--- src/rtl/legv8_bus_arbiter.sv ---
// Two-master round-robin bus arbiter: IDLE -> ACCESS (WAIT_CYCLES+1) -> DONE.
// Optional ARB_LOCK_EN lets the owner chain a locked transaction without an IDLE gap.
module legv8_bus_arbiter #(
  parameter int          WAIT_CYCLES = 1,
  parameter logic [63:0] PERIPH_BASE = 64'h1000000000000000
) (
  input  logic        clock,
  input  logic        reset,
  input  logic        m0_req,
  input  logic        m1_req,
  input  logic        m0_write,
  input  logic        m1_write,
  input  logic [63:0] m0_addr,
  input  logic [63:0] m1_addr,
  input  logic [63:0] m0_wdata,
  input  logic [63:0] m1_wdata,
  input  logic        m0_lock,
  input  logic        m1_lock,
  output logic        m0_gnt,
  output logic        m1_gnt,
  output logic        m0_done,
  output logic        m1_done,
  output logic [63:0] rdata,
  output logic [63:0] bus_addr,
  output logic [63:0] bus_wdata,
  output logic        bus_drive,
  input  logic [63:0] bus_rdata,
  output logic        bus_mem_write,
  output logic        bus_en_ram,
  output logic        busy
);

  typedef enum logic [1:0] {IDLE, ACCESS, DONE} state_t;

  localparam logic [3:0] LAST_CNT = 4'(WAIT_CYCLES);

  state_t      state_q, state_d;
  logic [3:0]  cnt_q, cnt_d;
  logic        owner_q, owner_d;
  logic        last_q, last_d;
  logic        write_q, write_d;
  logic [63:0] addr_q, addr_d;
  logic [63:0] wdata_q, wdata_d;
  logic [63:0] rdata_q, rdata_d;

  logic winner;
  logic src;
  logic lock_go;
  logic in_access;

  // On a tie the master that was not granted most recently wins.
  always_comb begin
    if (m0_req && m1_req) winner = ~last_q;
    else                  winner = m1_req;
  end

`ifdef ARB_LOCK_EN
  assign lock_go = owner_q ? (m1_lock & m1_req) : (m0_lock & m0_req);
`else
  logic unused_lock;
  assign unused_lock = m0_lock ^ m1_lock;
  assign lock_go     = 1'b0;
`endif

  // Capture source: the arbitration winner in IDLE, the current owner on a lock chain.
  assign src = (state_q == IDLE) ? winner : owner_q;

  always_comb begin
    state_d = state_q;
    cnt_d   = cnt_q;
    owner_d = owner_q;
    last_d  = last_q;
    write_d = write_q;
    addr_d  = addr_q;
    wdata_d = wdata_q;
    rdata_d = rdata_q;
    case (state_q)
      IDLE: begin
        cnt_d = 4'd0;
        if (m0_req || m1_req) begin
          state_d = ACCESS;
          owner_d = winner;
          last_d  = winner;
          write_d = src ? m1_write : m0_write;
          addr_d  = src ? m1_addr  : m0_addr;
          wdata_d = src ? m1_wdata : m0_wdata;
        end
      end
      ACCESS: begin
        if (cnt_q == LAST_CNT) begin
          state_d = DONE;
          cnt_d   = 4'd0;
          if (!write_q) rdata_d = bus_rdata;
        end else begin
          cnt_d = cnt_q + 4'd1;
        end
      end
      DONE: begin
        cnt_d = 4'd0;
        if (lock_go) begin
          state_d = ACCESS;
          write_d = src ? m1_write : m0_write;
          addr_d  = src ? m1_addr  : m0_addr;
          wdata_d = src ? m1_wdata : m0_wdata;
        end else begin
          state_d = IDLE;
        end
      end
      default: state_d = IDLE;
    endcase
  end

  always_ff @(posedge clock) begin
    if (reset) begin
      state_q <= IDLE;
      cnt_q   <= 4'd0;
      owner_q <= 1'b0;
      last_q  <= 1'b1;
      write_q <= 1'b0;
      addr_q  <= 64'd0;
      wdata_q <= 64'd0;
      rdata_q <= 64'd0;
    end else begin
      state_q <= state_d;
      cnt_q   <= cnt_d;
      owner_q <= owner_d;
      last_q  <= last_d;
      write_q <= write_d;
      addr_q  <= addr_d;
      wdata_q <= wdata_d;
      rdata_q <= rdata_d;
    end
  end

  assign in_access     = (state_q == ACCESS);
  assign busy          = (state_q != IDLE);
  assign m0_gnt        = busy & ~owner_q;
  assign m1_gnt        = busy &  owner_q;
  assign m0_done       = (state_q == DONE) & ~owner_q;
  assign m1_done       = (state_q == DONE) &  owner_q;
  assign rdata         = rdata_q;
  assign bus_addr      = addr_q;
  assign bus_wdata     = wdata_q;
  assign bus_mem_write = in_access & write_q;
  assign bus_drive     = in_access & write_q;
  assign bus_en_ram    = ~(in_access && (addr_q[63:12] == PERIPH_BASE[63:12]));

endmodule

--- config.mk ---
export PLATFORM = ihp-sg13g2
export DESIGN_NAME = legv8_bus_arbiter
export DESIGN_NICKNAME = d
export VERILOG_FILES = /design/src/rtl/legv8_bus_arbiter.sv
export SDC_FILE = /design/constraint.sdc
export NUM_CORES = 1
export LEC_CHECK = 0
export BUFFER_PORTS_ARGS = -buffer_cell sg13g2_buf_2
export CORE_AREA = 22 22 182 304
export CTS_CLUSTER_SIZE = 8
export DETAILED_ROUTE_END_ITERATION = 10
export DIE_AREA = 0 0 204 326
export PLACE_DENSITY = 0.78
export SYNTH_ARGS = -nofsm -noshare
export SYNTH_HDL_FRONTEND = slang
export SYNTH_SLANG_ARGS = --single-unit
--- constraint.sdc ---
create_clock -name clock -period 1.1 [get_ports clock]
set_input_delay 0 -clock clock [delete_from_list [all_inputs] [get_ports clock]]
set_output_delay 0 -clock clock [all_outputs]
set_load 0.02 [all_outputs]
# After elaboration in Yosys (flattened, before gate mapping)
# Cells that the tools add are included.
[word_totals] mem_count=0 romBits=0 input_bits=328 latch_bits=0 regBits=201 out_inout_bits=200 word_cells=44 mem_bits_rw=0
[op_classes] n_bitwise=9 n_lt_le_gt_ge=0 muxes=10 n_eq_ne=6 n_shift=0 n_reduce_logical=10 mul=0 add_sub_neg=1 n_div=0
[op_table] cell="$mux W64" n=2
[op_table] cell="$eq A52 B49 Y1 const B" n=1
[op_table] cell="$pmux W4 S2" n=1
[op_table] cell="$and A1 B1 Y1" n=5
[op_table] cell="$add A4 B1 Y4 const B" n=1
[op_table] cell="$eq A4 B1 Y1 const B" n=1
[op_table] cell="$mux W2" n=2
[op_table] cell="$mux W4" n=1
[op_table] cell="$ne A2 B1 Y1 const B" n=2
[op_table] cell="$not A1 Y1" n=4
[op_table] cell="$pmux W2 S2" n=1
[op_table] cell="$reduce_and A2 Y1" n=2
[op_table] cell="$reduce_bool A2 Y1" n=2
[op_table] cell="$mux W1" n=3
[op_table] cell="$reduce_and A3 Y1" n=1
[op_table] cell="$eq A2 B1 Y1 const B" n=1
[op_table] cell="$eq A2 B2 Y1 const B" n=1
[op_table] cell="$logic_and A1 B1 Y1" n=2
[op_table] cell="$logic_not A2 Y1" n=1
[op_table] cell="$reduce_or A2 Y1" n=1
[op_table] cell="$logic_or A1 B1 Y1" n=1

# Longest topological paths before layout
# Gate-level depths: netlist (run 1).
[logic_depth] ltp_word=4 ltp_mapped=8

# Least setup slack after synthesis (run 1)
# OpenSTA, ideal clock, no wires.
[synth_path] path_type="register to register" startpoint="register state_q[1]" endpoint="register addr_q[43], in the netlist bus_addr[43]" t_arrival_ns=0.912 stages_incl_launch_ff=9 required_ns=0.962 setup_time_ns=0.138 slack_ns=0.049 path_cell_list="dfrbpq_1 > buf_8 > nor2_2 > and3_1 > buf_8 > buf_16 > buf_8 > o21ai_1 > a221oi_1"
[synth_via] elab_chain_len=3 word_cells_on_any_way=4 cone_classes="mux (2); reduce/logical (2)"
[synth_rtl] element="start, declared" line_no="37" text="state_t state_q, state_d;"
[synth_rtl] element="start signal, assigned" line_no="124" text="state_q <= state_d;"
[synth_rtl] element="$logic_not A2 Y1 (*)" line_no="66, 77"
[synth_rtl] element="$mux W1" line_no="66" text="assign src = (state_q == IDLE) ? winner : owner_q;"
[synth_rtl] element="$mux W64"
[synth_rtl] element="end signal, assigned" line_no="129" text="addr_q <= addr_d;"
[synth_rtl] element="end, declared" line_no="42" text="logic [63:0] addr_q, addr_d;"
# Mark *: on every way between the ends. The rest lies on a longest branch, timed or not.
# A chain may end at the register's enable or synchronous reset.

# Worst setup path in the final report (run 1)
[layout_path] startpoint="register state_q[1]" endpoint="register wdata_q[25], in the netlist bus_wdata[25]"
[layout_via] elab_chain_len=3 word_cells_on_any_way=4 cone_classes="mux (2); reduce/logical (2)"
[layout_rtl] element="$logic_not A2 Y1 (*)" line_no="66, 77"
[layout_rtl] element="$mux W1" line_no="66"
[layout_rtl] element="$mux W64"
[layout_rtl] element="end signal, assigned" line_no="130" text="wdata_q <= wdata_d;"
[layout_rtl] element="end, declared" line_no="43" text="logic [63:0] wdata_q, wdata_d;"
# Marked as above.

==> results of run 1 <==
-- placed cells by master (no fill, tap or decap), types with 2 or more instances in the layout --
cell type      synthesis  routed
xor2_1                 2       2
inv_1                132     133
buf_2                 41     556
nand4_1                4       4
o21ai_1              132     132
and2_1               129     126
a221oi_1             129     129
dlygate4sd3_1          0     194
and2_2                 0       3
nor4_1                13      11
buf_1                 30      97
nand2_1              130      40
a21oi_1              196      65
buf_16                 1     109
or4_1                  2       2
nand2_2                0      90
dfrbpq_1             201     195
a21oi_2                0     131
nor2_1                 6       6
a21o_1                 3       3
dfrbpq_2               0       6
nor3_1                 3       3
nor2b_1                2       2
nand3_1                3       3
nand2b_1               3       2
tiehi                  1     201
buf_4                 23      23
buf_8                 33      76
nor4_2                 1       3
-- state kept, by name (all words and copies together) (netlist names) --
name / flops
rdata: 64
bus_addr: 64
state_q: 2
write_q: 1
cnt_q: 4
bus_wdata: 64
last_q: 1
owner_q: 1
-- worst max-delay path: stages, from the launching register on --
cell,delay [ps]
dfrbpq_2,200
o21ai_1,170
buf_8,150
buf_8,80
buf_8,60
buf_16,80
buf_16,70
and2_1,90
a21oi_2,70
a221oi_1,220
-- worst max-delay path by stage --
stage | start | end | slack [ps] | cells past startpoint
4_1_cts | bus_addr[25] | bus_en_ram | -250 | 5
3_3_place_gp | state_q[1] | bus_wdata[0] | -90 | 7
2_1_floorplan | state_q[1] | bus_addr[43] | 50 | 8
5_1_grt | state_q[1] | bus_addr[18] | -310 | 9
6_report | state_q[1] | bus_wdata[25] | -280 | 9
3_5_place_dp | state_q[1] | bus_addr[11] | -250 | 8
-- synth_stat cells (3+ instances only) --
master / number / share of area
dfrbpq_1: 201 / 0.50
a21oi_1: 196 / 0.090
inv_1: 132 / 0.036
o21ai_1: 132 / 0.061
nand2_1: 130 / 0.048
a221oi_1: 129 / 0.095
and2_1: 129 / 0.059
buf_2: 41 / 0.019
buf_8: 33 / 0.039
buf_1: 30 / 0.011
buf_4: 23 / 0.017
nor4_1: 13 / 0.0072
nor2_1: 6 / 0.0022
nand4_1: 4 / 0.0022
a21o_1: 3 / 0.0019
nand2b_1: 3 / 0.0014
nand3_1: 3 / 0.0014
nor3_1: 3 / 0.0014
-- metal layers --
metal   wire length (µm)  share of wire
Metal5               107         0.0012
Metal4             12180           0.13
Metal3             36040           0.39
Metal2             44350           0.48
-- layout make-up --
type                       count  area (µm²)
timing repair buffer        1021       14440
clock buffer                  34        1542
multi-input combinational    763        8537
clock inverter                 1       5.443
inverter                     133       753.0
fill                        1304        8112
sequential                   201        9858
tie                          201        1459
-- power breakdown --
group	internal, mW	switching, mW	total (mW)
registers	10.7	0.316	11.0
logic	2.49	2.50	5.00
clock network	4.50	2.40	6.90
-- kinds of logic after synthesis --
family	count (synthesis)	synth area share
simple gates	301	0.1287
flops	201	0.4976
other cells	1	0.0003667
buf+inv	261	0.1250
xor+xnor	2	0.001467
compound gates	460	0.2469
-- repair_timing --
item / 4_1_cts / 5_1_grt
endpoints found under the setup margin: 187 / 196
hold buffers: 194 / 0
resized for setup: 32 / 488
pin swaps: 22 / 331
cloned: 0 / 0
setup buffers: 7 / 59
hold endpoints to repair: 195 / 0
==> results.sh, run 1 <==
export IMPL_status="finished with violations"
export IMPL_violations="negative setup slack"
export IMPL_numCtsBuffers=31
export IMPL_start_kind="register"
export IMPL_syn_inst=1226
export IMPL_dp_hpwl_um=53710
export IMPL_grt_util_metal2=0.3776
export IMPL_yosys_warnings=1
export IMPL_hold_end="bus_addr[43]"
export IMPL_clk_latency_ps=250
export IMPL_r2r_end="bus_wdata[25]"
export IMPL_ctsRootBufferMaster="buf_16"
export IMPL_drtAntennaViolNets=0
export IMPL_worstSetupPathType="register to register"
export IMPL_dr_pass1_iters=5
export IMPL_synth_seq_cells=201
export IMPL_synth_ff_type="dfrbpq_1"
export IMPL_grt_max_degree=9
export IMPL_via_count=15540
export IMPL_drc=0
export IMPL_setup_ws_ps=-277.2
export IMPL_postRouteWirelength_um=92680
export IMPL_antenna_found_initial=0
export IMPL_syn_area_per_cell_um2=16.14
export IMPL_drv_slew=0
export IMPL_grt_pass1_vias=13720
export IMPL_cap_viol_max_count=0
export IMPL_cp_required_ps=1170
export IMPL_post_route_period_util=1.252
export IMPL_tightest_slew_ps=278.0
export IMPL_start_util=0.4426
export IMPL_die_area_um2=66500
export IMPL_cts_buffer_depth=3
export IMPL_core_area_um2=44710
export IMPL_fin_setup_tns_ps=-19980
export IMPL_rsz0062_at_grt="yes"
export IMPL_grt_overflow=0
export IMPL_use_metal3=0.2097
export IMPL_crit_arrival_ps=1450
export IMPL_critPathMaxFanout=8
export IMPL_min_path_type="input pin to register"
export IMPL_worstRegToRegCells=9
export IMPL_drive_gt1_frac=0.4257
export IMPL_reg2reg_from="state_q[1]"
export IMPL_hp_start="m0_addr[43]"
export IMPL_synthToLayoutAreaGrowth_pct=84.94
export IMPL_place_inst=2064
export IMPL_grtUsageTotal=0.1472
export IMPL_nWellTaps=0
export IMPL_die_height_um=326
export IMPL_gp_congestion=0.6337
export IMPL_path_clk_slew_ps=30
export IMPL_seq_area_frac_synth=0.4976
export IMPL_end_kind="register"
export IMPL_netlist_cell_type_count=29
export IMPL_post_dp_cell_area_um2=27230
export IMPL_stdcell_area_um2=36600
export IMPL_die_w_um=204
export IMPL_final_cell_count_no_fill=2354
export IMPL_ios=528
export IMPL_avgRoutedWirePerCell_um=39.37
export IMPL_holdPathStages=4
export IMPL_drv_fanout=0
export IMPL_place_ws_ps=-251.7
export IMPL_p_leak_nw=1002
export IMPL_relSlewSlack=0.8891
export IMPL_core_rowCount=74
export IMPL_tritoncts="done"
export IMPL_holdWs_ps=35.00
export IMPL_power_density_nw_per_um2=625.3
export IMPL_finalCriticalPeriod_ps=1377
export IMPL_peakVddDrop_mv=19.34
export IMPL_skew_ps=5.981
export IMPL_grtUsagemetal4=0.02174
export IMPL_clock_fmax_ghz=0.7261
export IMPL_htree_levels=2
export IMPL_hold_viol=0
export IMPL_antenna_cells=0
export IMPL_r2r_slack_ps=-280
export IMPL_gr_max_usage_layer="Metal2"
export IMPL_post_route_util=0.8186
export IMPL_port_buffers=525
export IMPL_via_per_inst=6.603
export IMPL_grt_pass1_wl_um=110300
export IMPL_setup_viol=188
export IMPL_fin_nets=2680
export IMPL_power_mw=22.88
export IMPL_drt_iter0_markers=1666
export IMPL_syn_area_um2=19790
export IMPL_cts_sinks=201
No activity file was read; power rests on OpenSTA's default activity.
==> inputs of run 2 (changes only) <==
Settings changed: CAP_MARGIN set to 10, SETUP_SLACK_MARGIN set to 0.15.
==> run 2 against run 1 <==
Net effect:
- combinational power is 1% higher
- highest routed layer unchanged
- the run still ends with negative setup slack unresolved
- die area is the same
- register-to-register slack worse by 60 ps
- count of clock-buffer cells in the layout stayed put
- total power up 0.48%
- routed wire length shrank 0.63%
- core utilization down 1.2 points
==> results.sh, run 2 (same netlist as run 1, synthesis figures left out) <==
export IMPL_crit_arrival_ps=1520
export IMPL_fin_nets=2675
export IMPL_tightest_slew_ps=263.7
export IMPL_stdcell_area_um2=36080
export IMPL_drt_iter0_markers=1556
export IMPL_drc=0
export IMPL_drtAntennaViolNets=0
export IMPL_peakVddDrop_mv=9.947
export IMPL_status="finished with violations"
export IMPL_power_density_nw_per_um2=637.3
export IMPL_end_kind="register"
export IMPL_antenna_found_initial=0
export IMPL_dp_hpwl_um=55200
export IMPL_setup_ws_ps=-334.8
export IMPL_path_buf_inv=6
export IMPL_grt_max_degree=9
export IMPL_r2r_end="bus_wdata[10]"
export IMPL_grt_pass1_vias=14080
export IMPL_drive_gt1_frac=0.4312
export IMPL_post_dp_cell_area_um2=27860
export IMPL_port_buffers=525
export IMPL_endpoint="bus_wdata[10]"
export IMPL_clock_fmax_ghz=0.6970
export IMPL_rsz0062_at_grt="yes"
export IMPL_setup_viol=195
export IMPL_start_kind="register"
export IMPL_finalCriticalPeriod_ps=1435
export IMPL_postRouteWirelength_um=92090
export IMPL_clkPwrFrac=0.302
export IMPL_grt_overflow=0
export IMPL_p_leak_nw=1027
export IMPL_violations="negative setup slack"
export IMPL_path_cells="o21ai_1, buf_2, buf_16, buf_16, inv_8, buf_4, buf_4, o21ai_1, a221oi_1"
export IMPL_cts_sinks=201
export IMPL_tritoncts="done"
export IMPL_relSlewSlack=0.8948
export IMPL_worstRegToRegCells=9
export IMPL_reg2reg_from="state_q[0]"
export IMPL_r2r_slack_ps=-330
export IMPL_comb_power_share=0.220
export IMPL_internal_power_mw=17.69
export IMPL_die_height_um=326
export IMPL_critPathMaxFanout=8
export IMPL_worstSetupStartpoint="state_q[0]"
export IMPL_final_cell_mix="buf_2, tiehi, dfrbpq_1"
export IMPL_power_mw=22.99
export IMPL_clk_latency_ps=260
export IMPL_core_rowCount=74
export IMPL_cts_buffer_depth=3
export IMPL_die_w_um=204
export IMPL_nWellTaps=0
export IMPL_skew_ps=6.288
export IMPL_holdWs_ps=33.79
export IMPL_swShare=0.2304
export IMPL_dr_pass1_iters=5
export IMPL_place_ws_ps=-441.2
export IMPL_path_clk_slew_ps=20
export IMPL_mostFrequentLayoutCell="buf_2"
export IMPL_ctsRootBufferMaster="buf_16"
export IMPL_hold_viol=0
export IMPL_worstSetupPathType="register to register"
export IMPL_grt_pass1_wl_um=118400
export IMPL_via_per_inst=6.650
export IMPL_p_seq_frac=0.479
export IMPL_fin_setup_tns_ps=-35000
export IMPL_drv_slew=0
export IMPL_gp_congestion=0.6509
export IMPL_avgRoutedWirePerCell_um=39.21
export IMPL_crit_family="buffers and inverters"
export IMPL_start_util=0.4426
export IMPL_cp_required_ps=1180
export IMPL_power_switching_mw=5.297
export IMPL_antenna_cells=0
export IMPL_synthToLayoutAreaGrowth_pct=82.30
export IMPL_post_route_period_util=1.304
export IMPL_cap_viol_max_count=0
export IMPL_htree_levels=2
export IMPL_slowest_stage="a221oi_1"
export IMPL_drv_fanout=0
export IMPL_via_count=15620
export IMPL_die_area_um2=66500
export IMPL_min_path_type="input pin to register"
export IMPL_worst_path_largest_cell_delay_ps=220
export IMPL_numCtsBuffers=31
export IMPL_core_area_um2=44710
export IMPL_grtUsageTotal=0.1610
export IMPL_crit_cells=9
export IMPL_ios=528
[run 2: cell count changes in the layout (fill, tap and decap cells not counted), moves of 3 or more]
| cell | delta |
|---|---|
| buf_1 | -5 |
| nor4_2 | +3 |
| and2_1 | -3 |
| a21oi_1 | +28 |
| buf_4 | -5 |
| nand2_2 | +25 |
| buf_8 | +22 |
| nor4_1 | -3 |
| nand2_1 | -25 |
| buf_2 | +5 |
| a21oi_2 | -28 |
| buf_16 | -21 |
| and2_2 | +3 |
[run 2: how the worst min path moves through the flow]
stage	startpoint	to	slack [ps]	cells after the start
final	m0_addr[22]	bus_addr[22]	30	4
after global routing	m0_addr[22]	bus_addr[22]	4	4
after CTS	m0_addr[58]	bus_addr[58]	3	4
after detailed placement	bus_rdata[50]	rdata[50]	170	3
after global placement	bus_rdata[50]	rdata[50]	170	3
after floorplan	bus_rdata[50]	rdata[50]	100	2
[run 2: layout make-up]
type | instances | area (µm²)
fillers | 1331 | 8635
multi-input cells | 763 | 8540
clock buffers | 34 | 1542
flip-flops and latches | 201 | 9858
inverters | 133 | 740.3
tie cells | 201 | 1459
clock inverters | 1 | 5.443
repair buffers | 1016 | 13930
[run 2: what timing repair did]
action,in CTS,in global routing
hold endpoints to repair,193,0
pin swaps,47,194
hold buffers,193,0
setup buffers,33,21
gates cloned,0,0
gates resized for setup,136,234
setup endpoints to repair,199,206
[run 2: power groups by stage]
| stage | Clock [mW] | Combinational [mW] | Sequential, mW |
|---|---|---|---|
| 6_report | 6.93 | 5.06 | 11.0 |
| 5_1_grt | 7.14 | 5.28 | 11.0 |
| 4_1_cts | 6.83 | 4.22 | 10.9 |
| 3_5_place_dp | 0 | 3.45 | 11.0 |
| 3_3_place_gp | 0 | 3.38 | 11.0 |
| 2_1_floorplan | 0 | 1.51 | 11.3 |
[run 2: routing by layer]
metal,GRT usage,vias up,wire (µm),part of all wire
Metal1,-,6493,-,-
Metal2,0.4135,7518,42810,0.46
Metal3,0.2186,1581,35320,0.38
Metal4,0.03713,28,13890,0.15
Metal5,0.0003670,-,76,0.00083
[run 2: per-stage QoR]
| stage | utilization | cells |
|---|---|---|
| finish | 0.8069 | 2349 |
| global route | 0.8069 | 2349 |
| CTS | 0.7609 | 2328 |
| detailed placement | 0.6231 | 2067 |
| global placement | 0.6223 | 2062 |
| floorplan | - | 1426 |
[run 2: worst register-to-register path: stages (launching register included)]
cell and delay, ps:
dfrbpq_2 200, o21ai_1 120, buf_2 130, buf_16 90
buf_16 80, inv_8 30, buf_4 130, buf_4 150
o21ai_1 110, a221oi_1 220
